--- config.mk ---
export PLATFORM = asap7
export DESIGN_NAME = pet_input_conditioner_flat
export DESIGN_NICKNAME = d
export VERILOG_FILES = /design/src/rtl/pet_input_conditioner_pkg.sv /design/src/rtl/pet_input_conditioner_if.sv /design/src/rtl/pet_input_conditioner_debounce.sv /design/src/rtl/pet_input_conditioner.sv /design/src/flat_wrapper.sv
export SDC_FILE = /design/constraint.sdc
export NUM_CORES = 1
export LEC_CHECK = 0
export ABC_CLOCK_PERIOD_IN_PS = 410
export BUFFER_PORTS_ARGS = -buffer_cell BUFx2_ASAP7_75t_R
export CAP_MARGIN = 0
export CELL_PAD_IN_SITES_DETAIL_PLACEMENT = 1
export CELL_PAD_IN_SITES_GLOBAL_PLACEMENT = 1
export CORE_ASPECT_RATIO = 0.5
export CORE_MARGIN = 1.2
export CORE_UTILIZATION = 46
export CORNER = TC
export DETAILED_ROUTE_END_ITERATION = 16
export GPL_TIMING_DRIVEN = 0
export PLACE_DENSITY_LB_ADDON = 0.1
export SETUP_SLACK_MARGIN = 2.0
export SLEW_MARGIN = 20
export SYNTH_ARGS = -nofsm -noshare
export SYNTH_HDL_FRONTEND = slang
export SYNTH_SLANG_ARGS = --single-unit
--- constraint.sdc ---
# times in ps, capacitances in fF
create_clock -name clk -period 410 [get_ports clk]
set_input_delay 82 -clock clk [delete_from_list [all_inputs] [get_ports clk]]
set_output_delay 82 -clock clk [all_outputs]
set_load 2 [all_outputs]
--- src/rtl/pet_input_conditioner_pkg.sv ---
// ============================================================================
// Module : pmo_input_pkg
// Brief  : Shared constants, touch FSM encoding and helpers for the input
//          conditioner.
// Rev    : 1.0  initial release
// ============================================================================
`default_nettype none

package pmo_input_pkg;

    // Direction bit positions inside the debounced {up, down, left, right} vector
    localparam int DIR_UP    = 3;
    localparam int DIR_DOWN  = 2;
    localparam int DIR_LEFT  = 1;
    localparam int DIR_RIGHT = 0;
    localparam int IDX_TOUCH = 4;
    localparam int IDX_BTN   = 5;
    localparam int N_INPUTS  = 6;

    localparam int DEF_TICK_DIV      = 100000;
    localparam int DEF_DB_TICKS      = 20;
    localparam int DEF_PET_TICKS     = 800;
    localparam int DEF_EXPECT_TICKS  = 3000;
    localparam int DEF_REPEAT_DELAY  = 400;
    localparam int DEF_REPEAT_PERIOD = 150;

    typedef enum logic [1:0] {
        T_IDLE = 2'd0,
        T_HOLD = 2'd1,
        T_PET  = 2'd2
    } touch_state_t;

    function automatic logic is_one_hot4(input logic [3:0] v);
        return (v != 4'd0) && ((v & (v - 4'd1)) == 4'd0);
    endfunction

    function automatic int max2(input int a, input int b);
        return (a > b) ? a : b;
    endfunction

endpackage

`default_nettype wire

--- src/rtl/pet_input_conditioner_if.sv ---
// ============================================================================
// Module : pet_input_conditioner_if
// Brief  : Raw joystick/touch inputs and conditioned event outputs.
// Rev    : 1.0  initial release
// ============================================================================
`default_nettype none

interface pet_input_conditioner_if;
    logic jstk_up_raw;
    logic jstk_down_raw;
    logic jstk_left_raw;
    logic jstk_right_raw;
    logic jstk_btn_raw;
    logic touch_raw;
    logic up;
    logic down;
    logic left;
    logic right;
    logic pressed;
    logic touched;
    logic petting;
    logic expecting;
    logic awaking;

    modport master (
        output jstk_up_raw, jstk_down_raw, jstk_left_raw, jstk_right_raw,
        output jstk_btn_raw, touch_raw,
        input  up, down, left, right, pressed, touched, petting, expecting, awaking
    );

    modport slave (
        input  jstk_up_raw, jstk_down_raw, jstk_left_raw, jstk_right_raw,
        input  jstk_btn_raw, touch_raw,
        output up, down, left, right, pressed, touched, petting, expecting, awaking
    );
endinterface

`default_nettype wire

--- src/rtl/pet_input_conditioner_debounce.sv ---
// ============================================================================
// Module : input_debounce
// Brief  : 2-FF synchroniser followed by a tick-sampled stable counter.
// Rev    : 1.0  initial release
// ============================================================================
`default_nettype none

module input_debounce #(
    parameter int DB_TICKS = 20
) (
    input  wire logic clk,
    input  wire logic rst_n,
    input  wire logic tick,
    input  wire logic raw,
    output logic      level,
    output logic      flip
);
    localparam int            CW     = $clog2(DB_TICKS + 1);
    localparam logic [CW-1:0] C_LAST = CW'(DB_TICKS - 1);

    logic [1:0]    r_sync;
    logic [CW-1:0] r_cnt;
    logic          r_level;

    // flip is high in the cycle whose closing edge toggles the level
    assign flip  = tick && (r_sync[1] != r_level) && (r_cnt == C_LAST);
    assign level = r_level;

    always_ff @(posedge clk or negedge rst_n) begin
        if (!rst_n) begin
            r_sync  <= '0;
            r_cnt   <= '0;
            r_level <= 1'b0;
        end else begin
            r_sync <= {r_sync[0], raw};
            if (tick) begin
                if (r_sync[1] == r_level) begin
                    r_cnt <= '0;
                end else if (r_cnt == C_LAST) begin
                    r_level <= ~r_level;
                    r_cnt   <= '0;
                end else begin
                    r_cnt <= r_cnt + CW'(1);
                end
            end
        end
    end
endmodule

`default_nettype wire

--- src/rtl/pet_input_conditioner.sv ---
// ============================================================================
// Module : pet_input_conditioner
// Brief  : Debounces joystick/touch inputs and produces clean controller events.
// Rev    : 1.0  initial release
// ============================================================================
`default_nettype none

module pet_input_conditioner
    import pmo_input_pkg::*;
#(
    parameter int TICK_DIV      = DEF_TICK_DIV,
    parameter int DB_TICKS      = DEF_DB_TICKS,
    parameter int PET_TICKS     = DEF_PET_TICKS,
    parameter int EXPECT_TICKS  = DEF_EXPECT_TICKS,
    parameter int REPEAT_DELAY  = DEF_REPEAT_DELAY,
    parameter int REPEAT_PERIOD = DEF_REPEAT_PERIOD
) (
    input  wire logic              clk,
    input  wire logic              rst_n,
    pet_input_conditioner_if.slave bus
);
    localparam int            TW            = (TICK_DIV > 1) ? $clog2(TICK_DIV) : 1;
    localparam logic [TW-1:0] C_TICK_LAST   = TW'(TICK_DIV - 1);
    localparam int            RW            = $clog2(max2(REPEAT_DELAY, REPEAT_PERIOD) + 1);
    localparam logic [RW-1:0] C_DELAY_LAST  = RW'(REPEAT_DELAY - 1);
    localparam logic [RW-1:0] C_PERIOD_LAST = RW'(REPEAT_PERIOD - 1);
    localparam int            PW            = $clog2(PET_TICKS + 1);
    localparam logic [PW-1:0] C_PET_LAST    = PW'(PET_TICKS - 1);
    localparam int            EW            = $clog2(EXPECT_TICKS + 1);
    localparam logic [EW-1:0] C_EXPECT      = EW'(EXPECT_TICKS);
    localparam logic [EW-1:0] C_EXP_ONE     = EW'(1);

    logic [TW-1:0]       r_tick_cnt;
    logic                w_tick;
    logic [N_INPUTS-1:0] w_raw, w_lvl, w_flip, w_rise;
    logic [3:0]          w_dir_now, w_dir_next, r_dir_pulse;
    logic [RW-1:0]       r_rep_cnt;
    logic                r_rep_run, r_pressed, r_awaking;
    logic                w_touch_fall, w_tap, w_pet_rise;
    touch_state_t        r_state;
    logic [PW-1:0]       r_hold_cnt;
    logic [EW-1:0]       r_exp_cnt;
    logic                r_petting, r_expecting;

    assign w_tick = (r_tick_cnt == C_TICK_LAST);

    always_ff @(posedge clk or negedge rst_n) begin
        if (!rst_n)      r_tick_cnt <= '0;
        else if (w_tick) r_tick_cnt <= '0;
        else             r_tick_cnt <= r_tick_cnt + TW'(1);
    end

    always_comb begin
        w_raw            = '0;
        w_raw[DIR_UP]    = bus.jstk_up_raw;
        w_raw[DIR_DOWN]  = bus.jstk_down_raw;
        w_raw[DIR_LEFT]  = bus.jstk_left_raw;
        w_raw[DIR_RIGHT] = bus.jstk_right_raw;
        w_raw[IDX_TOUCH] = bus.touch_raw;
        w_raw[IDX_BTN]   = bus.jstk_btn_raw;
    end

    for (genvar gi = 0; gi < N_INPUTS; gi++) begin : g_db
        input_debounce #(.DB_TICKS(DB_TICKS)) u_db (
            .clk   (clk),
            .rst_n (rst_n),
            .tick  (w_tick),
            .raw   (w_raw[gi]),
            .level (w_lvl[gi]),
            .flip  (w_flip[gi])
        );
    end

    // Events act on the edge where a level flips, so pulses land one cycle later
    assign w_rise       = w_flip & ~w_lvl;
    assign w_touch_fall = w_flip[IDX_TOUCH] & w_lvl[IDX_TOUCH];
    assign w_dir_now    = w_lvl[3:0];
    assign w_dir_next   = w_lvl[3:0] ^ w_flip[3:0];

    always_ff @(posedge clk or negedge rst_n) begin
        if (!rst_n) begin
            r_dir_pulse <= '0;
            r_rep_cnt   <= '0;
            r_rep_run   <= 1'b0;
            r_pressed   <= 1'b0;
            r_awaking   <= 1'b0;
        end else begin
            r_pressed   <= w_rise[IDX_BTN];
            r_awaking   <= |w_rise;
            r_dir_pulse <= '0;
            if (!is_one_hot4(w_dir_next)) begin
                r_rep_cnt <= '0;
                r_rep_run <= 1'b0;
            end else if (w_dir_next != w_dir_now) begin
                r_dir_pulse <= w_dir_next;
                r_rep_cnt   <= '0;
                r_rep_run   <= 1'b0;
            end else if (w_tick) begin
                if ((!r_rep_run && r_rep_cnt == C_DELAY_LAST) ||
                    ( r_rep_run && r_rep_cnt == C_PERIOD_LAST)) begin
                    r_dir_pulse <= w_dir_now;
                    r_rep_cnt   <= '0;
                    r_rep_run   <= 1'b1;
                end else begin
                    r_rep_cnt <= r_rep_cnt + RW'(1);
                end
            end
        end
    end

    assign w_tap      = (r_state == T_HOLD) && w_touch_fall;
    assign w_pet_rise = (r_state == T_HOLD) && !w_touch_fall && w_tick &&
                        (r_hold_cnt == C_PET_LAST);

    always_ff @(posedge clk or negedge rst_n) begin
        if (!rst_n) begin
            r_state     <= T_IDLE;
            r_hold_cnt  <= '0;
            r_petting   <= 1'b0;
            r_exp_cnt   <= '0;
            r_expecting <= 1'b0;
        end else begin
            case (r_state)
                T_IDLE: if (w_rise[IDX_TOUCH]) begin
                    r_state    <= T_HOLD;
                    r_hold_cnt <= '0;
                end
                T_HOLD: if (w_tap) begin
                    r_state <= T_IDLE;
                end else if (w_pet_rise) begin
                    r_state    <= T_PET;
                    r_petting  <= 1'b1;
                    r_hold_cnt <= '0;
                end else if (w_tick) begin
                    r_hold_cnt <= r_hold_cnt + PW'(1);
                end
                T_PET: if (w_touch_fall) begin
                    r_state   <= T_IDLE;
                    r_petting <= 1'b0;
                end
                default: r_state <= T_IDLE;
            endcase

            // A press in the same cycle as a tap wins and closes the window
            if (w_rise[IDX_BTN] || w_pet_rise) begin
                r_expecting <= 1'b0;
                r_exp_cnt   <= '0;
            end else if (w_tap) begin
                r_expecting <= 1'b1;
                r_exp_cnt   <= C_EXPECT;
            end else if (w_tick && r_expecting) begin
                if (r_exp_cnt <= C_EXP_ONE) begin
                    r_expecting <= 1'b0;
                    r_exp_cnt   <= '0;
                end else begin
                    r_exp_cnt <= r_exp_cnt - EW'(1);
                end
            end
        end
    end

    assign bus.up        = r_dir_pulse[DIR_UP];
    assign bus.down      = r_dir_pulse[DIR_DOWN];
    assign bus.left      = r_dir_pulse[DIR_LEFT];
    assign bus.right     = r_dir_pulse[DIR_RIGHT];
    assign bus.pressed   = r_pressed;
    assign bus.touched   = w_lvl[IDX_TOUCH];
    assign bus.petting   = r_petting;
    assign bus.expecting = r_expecting;
    assign bus.awaking   = r_awaking;
endmodule

`default_nettype wire

--- src/flat_wrapper.sv ---
// flat-port wrapper written by rule: the top's interface ports become plain ports
module pet_input_conditioner_flat import pmo_input_pkg::*;
#(
    parameter int TICK_DIV      = DEF_TICK_DIV,
    parameter int DB_TICKS      = DEF_DB_TICKS,
    parameter int PET_TICKS     = DEF_PET_TICKS,
    parameter int EXPECT_TICKS  = DEF_EXPECT_TICKS,
    parameter int REPEAT_DELAY  = DEF_REPEAT_DELAY,
    parameter int REPEAT_PERIOD = DEF_REPEAT_PERIOD
)
  (clk, rst_n, bus_jstk_up_raw, bus_jstk_down_raw, bus_jstk_left_raw, bus_jstk_right_raw, bus_jstk_btn_raw, bus_touch_raw, bus_up, bus_down, bus_left, bus_right, bus_pressed, bus_touched, bus_petting, bus_expecting, bus_awaking);
  pet_input_conditioner_if bus_i ();
  input  wire logic clk;
  input  wire logic rst_n;
  input wire logic [$bits(bus_i.jstk_up_raw)-1:0] bus_jstk_up_raw;
  input wire logic [$bits(bus_i.jstk_down_raw)-1:0] bus_jstk_down_raw;
  input wire logic [$bits(bus_i.jstk_left_raw)-1:0] bus_jstk_left_raw;
  input wire logic [$bits(bus_i.jstk_right_raw)-1:0] bus_jstk_right_raw;
  input wire logic [$bits(bus_i.jstk_btn_raw)-1:0] bus_jstk_btn_raw;
  input wire logic [$bits(bus_i.touch_raw)-1:0] bus_touch_raw;
  output wire logic [$bits(bus_i.up)-1:0] bus_up;
  output wire logic [$bits(bus_i.down)-1:0] bus_down;
  output wire logic [$bits(bus_i.left)-1:0] bus_left;
  output wire logic [$bits(bus_i.right)-1:0] bus_right;
  output wire logic [$bits(bus_i.pressed)-1:0] bus_pressed;
  output wire logic [$bits(bus_i.touched)-1:0] bus_touched;
  output wire logic [$bits(bus_i.petting)-1:0] bus_petting;
  output wire logic [$bits(bus_i.expecting)-1:0] bus_expecting;
  output wire logic [$bits(bus_i.awaking)-1:0] bus_awaking;
  assign bus_i.jstk_up_raw = bus_jstk_up_raw;
  assign bus_i.jstk_down_raw = bus_jstk_down_raw;
  assign bus_i.jstk_left_raw = bus_jstk_left_raw;
  assign bus_i.jstk_right_raw = bus_jstk_right_raw;
  assign bus_i.jstk_btn_raw = bus_jstk_btn_raw;
  assign bus_i.touch_raw = bus_touch_raw;
  assign bus_up = bus_i.up;
  assign bus_down = bus_i.down;
  assign bus_left = bus_i.left;
  assign bus_right = bus_i.right;
  assign bus_pressed = bus_i.pressed;
  assign bus_touched = bus_i.touched;
  assign bus_petting = bus_i.petting;
  assign bus_expecting = bus_i.expecting;
  assign bus_awaking = bus_i.awaking;
  pet_input_conditioner #(.TICK_DIV(TICK_DIV), .DB_TICKS(DB_TICKS), .PET_TICKS(PET_TICKS), .EXPECT_TICKS(EXPECT_TICKS), .REPEAT_DELAY(REPEAT_DELAY), .REPEAT_PERIOD(REPEAT_PERIOD)) u_core (.clk(clk), .rst_n(rst_n), .bus(bus_i));
endmodule
==> results of run 1 <==
-- power by group through the flow --
stage | Combinational, mW | Sequential [mW] | Clock, mW
floorplan | 0.0105 | 0.184 | 0
global route | 0.0222 | 0.178 | 0.176
finish | 0.0205 | 0.178 | 0.164
CTS | 0.0203 | 0.178 | 0.167
global placement | 0.0180 | 0.185 | 0
detailed placement | 0.0203 | 0.185 | 0
-- registers in the layout, summed over array words and instances, names as in the netlist, 2 cells and up --
signal / count
u_core.g_db.u_db.r_cnt: 30
u_core.r_tick_cnt: 17
u_core.g_db.u_db.r_sync: 12
u_core.r_exp_cnt: 12
u_core.r_hold_cnt: 10
u_core.r_rep_cnt: 9
u_core.g_db.u_db.level: 6
u_core.r_dir_pulse: 4
u_core.r_state: 2
-- layout by cell type (no fill, tap or decap), types with 3 or more instances in the layout --
master and count:
BUFx2 25, OR3x1 24, AND2x2 25, OAI21x1 29, OR5x1 10, BUFx4 10
DFFASRHQNx1 107, NAND2x2 3, XNOR2x2 19, AOI21x1 10, OR4x1 17, AND3x2 8
XOR2x2 10, NAND2x1 27, OA21x2 38, AND2x4 4, BUFx6f 9, OA211x2 7
BUFx3 30, TIEHIx1 107, AO32x1 6, AND5x1 3, OR2x2 20, AND3x1 31
AO21x1 47, AND4x1 12, NOR2x1 27, AOI22x1 3, INVx1 83
-- cell families (layout without fill, tap and decap cells) --
logic type,after synthesis,after routing
AND/OR/NAND/NOR,218,218
AO/OA/AOI/OAI,147,147
flip-flops,107,107
buffers and inverters,103,166
XOR/XNOR,29,29
other,1,107
-- area by class of cell --
| cell class | count | share of cell area [%] |
|---|---|---|
| Clock inverter | 4 | 0.624 |
| Timing Repair Buffer | 49 | 4.87 |
| Buffer | 19 | 1.90 |
| Inverter | 83 | 3.61 |
| Tap cell | 70 | 2.03 |
| Sequential cell | 107 | 40.4 |
| Multi-Input combinational cell | 394 | 40.8 |
| Clock buffer | 11 | 1.16 |
| Tie cell | 107 | 4.66 |
-- per-stage QoR --
step	hold slack, ps	utilization, %	instances	power [mW]
finish	7.11	55.2	844	0.363
global route	0.747	55.2	844	0.376
floorplan	46.6	-	711	0.195
global placement	46.8	51.8	797	0.203
CTS	5.10	54.7	840	0.366
detailed placement	47.4	52.2	799	0.205
-- final timing paths --
kind	slack, ps	endpoint
hold reg to reg	45	u_core.g_db[4].u_db.r_sync[1]
max in group asynchronous	288	u_core.g_db[0].u_db.r_cnt[3]
min in group asynchronous	25	u_core.r_hold_cnt[6]
hold / removal	7	u_core.g_db[1].u_db.r_sync[0]
setup / recovery	-11	u_core.r_rep_cnt[5]
setup reg to reg	-11	u_core.r_rep_cnt[5]
-- timing repair --
item / CTS / global route
gates resized for setup: 19 / 12
cloned: 2 / 0
setup buffers: 25 / 4
endpoints found under the setup margin: 65 / 50
pin swaps: 17 / 14
-- routing by layer --
metal,track usage (%),routed length (um),share of wire [%],vias to the layer above
M1,-,-,-,2281
M2,18.8,716,43,3486
M3,15.5,818,49,212
M4,2.12,97,5.9,26
M5,1.34,23,1.4,0
M6,0,0,0,0
M7,0,0,0,-
==> impl_metrics.csv, run 1 <==
group,metric,value,unit
outcome,status,"complete, but fails checks",
outcome,violations,"setup timing",
setup_path,path_depth,10,
synth,yosys.area_share.adder,0,%
synth,synthCells,605,
drt,vias,6005,
synth,synthSimpleGateAreaFrac,23.6,%
clock_tree,numCtsBuffers,9,
clock_tree,cts_tree,"done",
timing,setup_viol,22,
setup_path,startpoint,"u_core.r_tick_cnt[4]",
global_route,grt_start_max_net_pins,38,
timing,rsz0062_at_grt,"true",
global_route,grt_first_pass_wirelength,2700,um
timing,setup_tns,-160,ps
job,maxCapViolations,0,
setup_path,cp_num_buf_inv,2,
setup_path,end_kind,"flip-flop",
clock_tree,clock_latency,70,ps
floorplanning,die-area,263,sq um
floorplanning,rows,35,
drt,drt_wl_total,1660,um
synth,synthDistinctLibCells,33,
floorplanning,initial_utilization,47.4,%
clock_tree,cts-root-buf,"BUFx4",
final_layout,regArea,40.6,sq um
timing,fin_skew,6.75,ps
drt,drt_first_pass_iters,3,
placed_design,postPlaceCellArea,95.1,sq um
hold_path,min_from,"bus_jstk_left_raw",
final_layout,fillers,1289,
timing,max_freq,2370,MHz
floorplanning,core,182,sq um
setup_path,slowest_delay,66,ps
placed_design,dpl.hpwl,1160,um
floorplanning,io_pins,17,
drt,drt_iter0_markers,104,
synth,synthMostInstantiatedCell,"DFFASRHQNx1",
pwr,power.density,3610,nW/um^2
synth,yosysWarningCount,1,
drt,wl_per_cell,1.96,um
setup_path,cp-start-kind,"flip-flop",
timing,worst_slew_pin_slew,112,ps
synth,ys_seq_area_share,47.0,%
clock_tree,htreeDepth,3,
pwr,leakagePower,85.9,nW
synth,synth_comb_area_leader,"simple AND/OR/NAND/NOR gates",
global_route,gr-usage-all-layers,7.74,%
pwr,ir_drop,1.61,mV
drt,vias_per_cell,7.11,
timing,setup_ws,-11.2,ps
final_layout,drive_gt1_share,28.9,%
drt,route.detailed.drc,0,
clock_tree,clock_sinks,107,
final_layout,antenna_cells,0,
synth,synth_commonest_cells,"DFFASRHQNx1 (107), INVx1 (83), AO21x1 (47), OA21x2 (38), AND3x1 (33)",
clock_tree,clkTransAtPathRegs,34,ps
final_layout,multiInputGateArea,41.0,sq um
pwr,power.share.combinational,5.7,%
setup_path,cp_slowest_cell,"DFFASRHQNx1",
hold_path,hold_depth,1,
synth,netlist_top_cells_area,"DFFASRHQNx1 (47%), AO21x1 (4.8%), OA21x2 (4.5%), INVx1 (4.2%), OAI21x1 (3.9%)",
synth,synth_top_area_share,47.0,%
placed_design,portBuffers,16,
synth,async_flop_share,100,%
timing,min_period,421,ps
setup_path,r2r_cells,10,
synth,synth_compound_area_share,17.9,%
timing,slew_headroom,64.9,%
global_route,grt_overflow,0,
setup_path,crit_chain,"OR5x1 > OR5x1 > OR3x1 > BUFx3 > OR3x1 > NAND2x2 > XNOR2x2 > AO21x2 > BUFx6f > AND3x2",
pwr,p_seq_share,49.0,%
setup_path,arrival,473,ps
global_route,grt_pass1_vias,5639,
final_layout,stdcell_area,101,sq um
floorplanning,die_h,12.1,um
synth,synth.avg_cell_area,0.143,sq um
synth,ys.flop_type,"DFFASRHQNx1",
pwr,p_sw,125,uW
setup_path,cpLargestDelayFamily,"simple AND/OR/NAND/NOR gates",
hold_path,hp-class,"in -> reg",
clock_tree,postCtsHoldBufs,0,
synth,netlist_area,86.3,sq um
setup_path,crit_type,"reg -> reg",
setup_path,r2r-start,"u_core.r_tick_cnt[4]",
timing,slew_violations,0,
synth,ys_seq_elements,107,
placed_design,gp_congestion,0.563,
synth,synth.largest_area_cell,"DFFASRHQNx1",
pwr,p_clk_share,45.3,%
pwr,switching_share,34.3,%
final_layout,layout-area-overhead-vs-synth,16.5,%
timing,period_share,103,%
setup_path,critPathMaxFanout,5,
clock_tree,cts_buffer_depth,2,
pwr,power.internal,238,uW
final_layout,nets,778,
setup_path,cp_data_required_time,462,ps
drt,ant_nets,0,
placed_design,dp_slack,-48.8,ps
timing,hold_viol_final,0,
floorplanning,fp.dieW,21.8,um
synth,synth_xor_area_share,5.39,%
Power figures use the tool's default switching activity.
==> run 2, diff against run 1 <==
--- a/config.mk
+++ b/config.mk
@@ -16,7 +16,7 @@
 export CORNER = TC
 export DETAILED_ROUTE_END_ITERATION = 16
 export GPL_TIMING_DRIVEN = 0
-export PLACE_DENSITY_LB_ADDON = 0.1
+export PLACE_DENSITY_LB_ADDON = 0.05
 export SETUP_SLACK_MARGIN = 2.0
 export SLEW_MARGIN = 20
 export SYNTH_ARGS = -nofsm -noshare
==> run 2 against run 1 <==
  * The flow still finishes with violations (setup timing)
  * Sequential share of layout area grew 0.14 points
  * Combinational power is essentially flat
  * Worst setup slack lost 1.3 ps
  * Wire length grew 0.60%
  * Highest routed layer unchanged
  * Register-to-register slack is essentially flat
  * Die area is the same
  * Maximum frequency shrank 0.30%
  * Count of clock-buffer cells in the layout grew 1
  * Clock skew shrank 0.49 ps
  * Flip-flop and latch count is the same
==> impl_metrics.csv, run 2 (synthesized netlist as in run 1, its figures left out) <==
group,metric,value,unit
outcome,status,"complete, but fails checks",
outcome,violations,"setup timing",
floorplanning,core,182,sq um
setup_path,crit_type,"reg -> reg",
placed_design,gp_congestion,0.560,
drt,vias,6004,
job,maxCapViolations,0,
clock_tree,htreeDepth,3,
final_layout,largest_reg_flops,30,
timing,fin_skew,6.26,ps
global_route,grt_overflow,0,
pwr,power.internal,241,uW
setup_path,cpLargestDelayFamily,"simple AND/OR/NAND/NOR gates",
hold_path,hp-class,"in -> reg",
floorplanning,die-area,263,sq um
pwr,switching_share,34.1,%
timing,slew_violations,0,
drt,drt_first_pass_iters,4,
timing,setup_tns,-139,ps
clock_tree,cts-root-buf,"BUFx4",
drt,wl_per_cell,1.97,um
clock_tree,cts_tree,"done",
pwr,leakagePower,85.2,nW
timing,worst_slew_pin_slew,123,ps
timing,rsz0062_at_grt,"true",
timing,max_freq,2370,MHz
setup_path,cp_slowest_cell,"DFFASRHQNx1",
final_layout,top_regs,"u_core.g_db.u_db.r_cnt (30), u_core.r_tick_cnt (17)",
floorplanning,initial_utilization,47.4,%
pwr,p_clk_share,45.6,%
pwr,p_seq_share,48.8,%
global_route,gr-usage-all-layers,7.84,%
placed_design,dp_cells,799,
placed_design,dp_slack,-48.5,ps
pwr,ir_drop,1.45,mV
final_layout,multiInputGateArea,41.1,sq um
drt,vias_per_cell,7.11,
setup_path,slowest_delay,67,ps
global_route,grt_first_pass_wirelength,2720,um
final_layout,largest_register,"u_core.g_db.u_db.r_cnt",
global_route,grt_start_max_net_pins,44,
timing,period_share,103,%
drt,drt_iter0_markers,153,
floorplanning,rows,35,
setup_path,cp_data_required_time,461,ps
timing,setup_ws,-12.4,ps
floorplanning,fp.dieW,21.8,um
setup_path,arrival,474,ps
final_layout,final_cell_mix,"DFFASRHQNx1 (107), TIEHIx1 (107), INVx1 (82), AO21x1 (47), OA21x2 (38)",
pwr,power.density,3650,nW/um^2
drt,drt_wl_total,1670,um
setup_path,cp-start-kind,"flip-flop",
timing,slew_headroom,61.5,%
setup_path,critPathMaxFanout,6,
timing,setup_viol,15,
final_layout,fin_cells,844,
final_layout,antenna_cells,0,
clock_tree,cts_buffer_depth,2,
floorplanning,io_pins,17,
placed_design,dpl.hpwl,1180,um
drt,ant_nets,0,
final_layout,regArea,40.6,sq um
drt,route.detailed.drc,0,
pwr,p_sw,124,uW
clock_tree,numCtsBuffers,9,
setup_path,cp_num_buf_inv,2,
floorplanning,die_h,12.1,um
timing,hold_viol_final,0,
global_route,grt_pass1_vias,5682,
clock_tree,clkTransAtPathRegs,34,ps
final_layout,fillers,1261,
placed_design,portBuffers,16,
final_layout,drive_gt1_share,29.1,%
setup_path,end_kind,"flip-flop",
clock_tree,clock_latency,70,ps
final_layout,nets,777,
setup_path,crit_chain,"OR5x1 > OR5x1 > OR3x1 > BUFx6f > OR3x1 > NAND2x2 > XNOR2x2 > AO21x2 > BUFx6f > AND3x2",
clock_tree,clock_sinks,107,
pwr,power.share.combinational,5.6,%
timing,min_period,422,ps
final_layout,layout-area-overhead-vs-synth,16.1,%
[run 2: path summary, 6_finish.rpt]
path	startpoint	to	cells past startpoint	slack, ps
max reg2reg	u_core.r_tick_cnt[4]	u_core.r_rep_cnt[3]	10	-12
min in group asynchronous	rst_n	u_core.r_hold_cnt[6]	1	27
max	u_core.r_tick_cnt[4]	u_core.r_rep_cnt[3]	10	-12
max in group asynchronous	rst_n	u_core.g_db[2].u_db.r_sync[1]	3	253
min	bus_jstk_left_raw	u_core.g_db[1].u_db.r_sync[0]	1	7
min reg2reg	u_core.g_db[2].u_db.r_sync[0]	u_core.g_db[2].u_db.r_sync[1]	1	46
[run 2: per-stage QoR]
stage | utilization [%] | power (mW) | hold slack (ps) | instance area (sq um)
after floorplan | - | 0.195 | 46.6 | 91.2
after global placement | 51.8 | 0.203 | 46.8 | 94.4
after detailed placement | 52.2 | 0.205 | 47.8 | 95.1
after CTS | 54.4 | 0.368 | 4.92 | 99.1
after global routing | 55.0 | 0.378 | 2.12 | 100
final | 55.0 | 0.365 | 6.64 | 100
[run 2: worst register-to-register path: stages (launching register included)]
cell and delay [ps]:
DFFASRHQNx1 67, OR5x1 55, OR5x1 46, OR3x1 38, BUFx6f 24, OR3x1 42
NAND2x2 23, XNOR2x2 27, AO21x2 31, BUFx6f 25, AND3x2 27
[run 2: area by class of cell]
class / instances / share of cell area (%)
Sequential cell: 107 / 40.5
Clock buffer: 12 / 1.24
Timing Repair Buffer: 48 / 4.67
Clock inverter: 4 / 0.422
Inverter: 83 / 3.64
Buffer: 19 / 1.82
Tie cell: 107 / 4.67
Multi-Input combinational cell: 394 / 41.0
Tap cell: 70 / 2.04
[run 2: repair_timing]
action,4_1_cts,5_1_grt
endpoints found under the setup margin,64,41
pin swaps,9,20
gates cloned,2,0
hold buffers,0,0
setup buffers,21,7
gates resized for setup,19,8
[run 2: routing by layer]
metal  part of all wire [%]  routed length (um)  vias to the layer above  track usage, %
M4                      5.4                  90                       29            2.12
M5                      1.2                  20                        0            1.13
M3                       50                 833                      192            16.0
M6                        0                   0                        0               0
M2                       43                 722                     3503            19.0
M1                        -                   -                     2280               -
M7                        0                   0                        -               0
[run 2: power groups by stage]
| stage | clock network, mW | registers, mW | logic, mW |
|---|---|---|---|
| detailed placement | 0 | 0.185 | 0.0203 |
| floorplan | 0 | 0.184 | 0.0105 |
| global route | 0.177 | 0.178 | 0.0224 |
| global placement | 0 | 0.185 | 0.0181 |
| CTS | 0.169 | 0.178 | 0.0203 |
| finish | 0.167 | 0.178 | 0.0206 |
==> run 3, diff against run 2 <==
--- a/config.mk
+++ b/config.mk
@@ -17,6 +17,7 @@
 export DETAILED_ROUTE_END_ITERATION = 16
 export GPL_TIMING_DRIVEN = 0
 export PLACE_DENSITY_LB_ADDON = 0.05
+export RECOVER_POWER = 50
 export SETUP_SLACK_MARGIN = 2.0
 export SLEW_MARGIN = 20
 export SYNTH_ARGS = -nofsm -noshare
==> run 3 against run 2 <==
  * The run still ends with setup timing unresolved
  * Worst setup slack better by 0.27 ps
  * Largest cell class unchanged
  * Critical endpoint unchanged
  * Die area unchanged
  * Flip-flop and latch count unchanged
==> impl_metrics.csv, run 3 (synthesized netlist as in run 1, its figures left out) <==
group,metric,value,unit
pwr,ir_drop,1.45,mV
timing,setup_viol,15,
setup_path,cp-start-kind,"flip-flop",
clock_tree,cts_buffer_depth,2,
hold_path,hold_depth,1,
setup_path,end_kind,"flip-flop",
clock_tree,cts-root-buf,"BUFx4",
final_layout,layout-area-overhead-vs-synth,15.4,%
final_layout,drive_gt1_share,29.1,%
clock_tree,cts_tree,"done",
floorplanning,initial_utilization,47.4,%
hold_path,holdPathEnd,"u_core.g_db[1].u_db.r_sync[0]",
timing,fin_skew,6.18,ps
final_layout,antenna_cells,0,
setup_path,critPathMaxFanout,6,
setup_path,cpLargestDelayFamily,"simple AND/OR/NAND/NOR gates",
setup_path,worst-r2r-setup-slack,-12,ps
clock_tree,numCtsBuffers,9,
clock_tree,clock_sinks,107,
final_layout,nets,777,
final_layout,fillers,1269,
setup_path,cp_data_required_time,461,ps
floorplanning,io_pins,17,
hold_path,hp-class,"in -> reg",
setup_path,arrival,474,ps
final_layout,final_cell_mix,"DFFASRHQNx1 (107), TIEHIx1 (107), INVx1 (82), AO21x1 (47), OA21x2 (38)",
global_route,grt_overflow,0,
global_route,grt_first_pass_wirelength,2720,um
drt,m3_length,830,um
timing,max_freq,2370,MHz
timing,rsz0062_at_grt,"true",
placed_design,dpl.hpwl,1180,um
setup_path,cp_slowest_cell,"DFFASRHQNx1",
timing,hold_slack,6.73,ps
drt,drt_first_pass_iters,4,
pwr,power.density,3650,nW/um^2
final_layout,largest_reg_flops,30,
drt,vias_per_cell,7.12,
setup_path,r2r-start,"u_core.r_tick_cnt[4]",
global_route,gr-usage-all-layers,7.84,%
setup_path,crit_type,"reg -> reg",
timing,slew_violations,0,
outcome,violations,"setup timing",
final_layout,largest_register,"u_core.g_db.u_db.r_cnt",
outcome,status,"complete, but fails checks",
global_route,grt_pass1_vias,5682,
placed_design,dp_slack,-48.5,ps
drt,wl_per_cell,1.97,um
timing,setup_ws,-12.2,ps
timing,setup_tns,-137,ps
floorplanning,die-area,263,sq um
setup_path,slowest_delay,67,ps
drt,vias,6010,
timing,worst_slew_pin_slew,202,ps
timing,slew_headroom,36.8,%
drt,m4WireLength,89,um
setup_path,crit_chain,"OR5x1 > OR5x1 > OR3x1 > BUFx6f > OR3x1 > NAND2x2 > XNOR2x2 > AO21x2 > BUFx6f > AND3x2",
pwr,leakagePower,84.2,nW
timing,hold_viol_final,0,
final_layout,final_util,54.7,%
drt,route.detailed.drc,0,
drt,ant_nets,0,
timing,period_share,103,%
setup_path,cp_num_buf_inv,2,
drt,m2Wirelength,722,um
floorplanning,die_h,12.1,um
timing,min_period,422,ps
setup_path,r2r_cells,10,
job,maxCapViolations,0,
final_layout,top_regs,"u_core.g_db.u_db.r_cnt (30), u_core.r_tick_cnt (17)",
drt,drt_iter0_markers,160,
floorplanning,rows,35,
global_route,grt_start_max_net_pins,44,
clock_tree,clkTransAtPathRegs,34,ps
drt,drt_wl_total,1660,um
hold_path,min_from,"bus_jstk_left_raw",
placed_design,portBuffers,16,
placed_design,gp_congestion,0.560,
floorplanning,fp.dieW,21.8,um
setup_path,worst_r2r_endpoint,"u_core.r_rep_cnt[3]",
clock_tree,clock_latency,69,ps
clock_tree,postCtsHoldBufs,0,
floorplanning,core,182,sq um
clock_tree,htreeDepth,3,
run 3: where the power goes:
group          internal, mW  total (mW)  switching [mW]
combinational       0.00294      0.0188          0.0158
sequential            0.177       0.178        0.000982
clock                0.0591       0.166           0.107
run 3: worst max-delay path by stage:
stage	from	endpoint	slack (ps)	cells after the start
floorplan	u_core.r_tick_cnt[0]	u_core.r_rep_cnt[3]	-15	10
global placement	u_core.r_tick_cnt[0]	u_core.r_exp_cnt[0]	-48	9
detailed placement	u_core.r_tick_cnt[0]	u_core.r_exp_cnt[0]	-49	9
CTS	u_core.r_tick_cnt[2]	u_core.r_exp_cnt[10]	-17	9
global route	u_core.r_tick_cnt[4]	u_core.r_rep_cnt[3]	-25	11
finish	u_core.r_tick_cnt[4]	u_core.r_rep_cnt[3]	-12	10
run 3: per-stage QoR:
stage	area [sq um]	power (mW)	std cells
3_5_place_dp	95.1	0.205	799
6_report	99.6	0.363	844
2_1_floorplan	91.2	0.195	711
5_1_grt	99.6	0.376	844
4_1_cts	99.1	0.368	837
3_3_place_gp	94.4	0.203	797
run 3: timing repair:
item                       CTS  global route
gates resized for setup     19             8
setup endpoints to repair   64            41
setup buffers               21             7
cloned                       2             0
pin swaps                    9            20
run 3: final cells by class:
type	count	area [sq um]	share of cell area, %
Multi-Input combinational cell	394	41.1	41.2
Tap cell	70	2.04	2.05
Tie cell	107	4.68	4.70
Timing Repair Buffer	48	4.14	4.16
Clock inverter	4	0.423	0.424
Buffer	19	1.82	1.83
Sequential cell	107	40.6	40.7
Clock buffer	12	1.24	1.24
Inverter	83	3.65	3.66
run 3: worst reg2reg max path, delay by kind of cell, from the launching register on:
family,cells,stage delay (ps)
AND/OR/NAND/NOR,6,231
flip-flops,1,67
buffers and inverters,2,49
AO/OA/AOI/OAI,1,31
XOR/XNOR,1,27
run 3: per-layer routing:
| metal | track usage [%] | vias to the layer above | share of wire (%) |
|---|---|---|---|
| M7 | 0 | - | 0 |
| M6 | 0 | 0 | 0 |
| M5 | 1.13 | 0 | 1.2 |
| M4 | 2.12 | 29 | 5.4 |
| M3 | 16.0 | 193 | 50 |
| M2 | 19.0 | 3508 | 43 |
| M1 | - | 2280 | - |
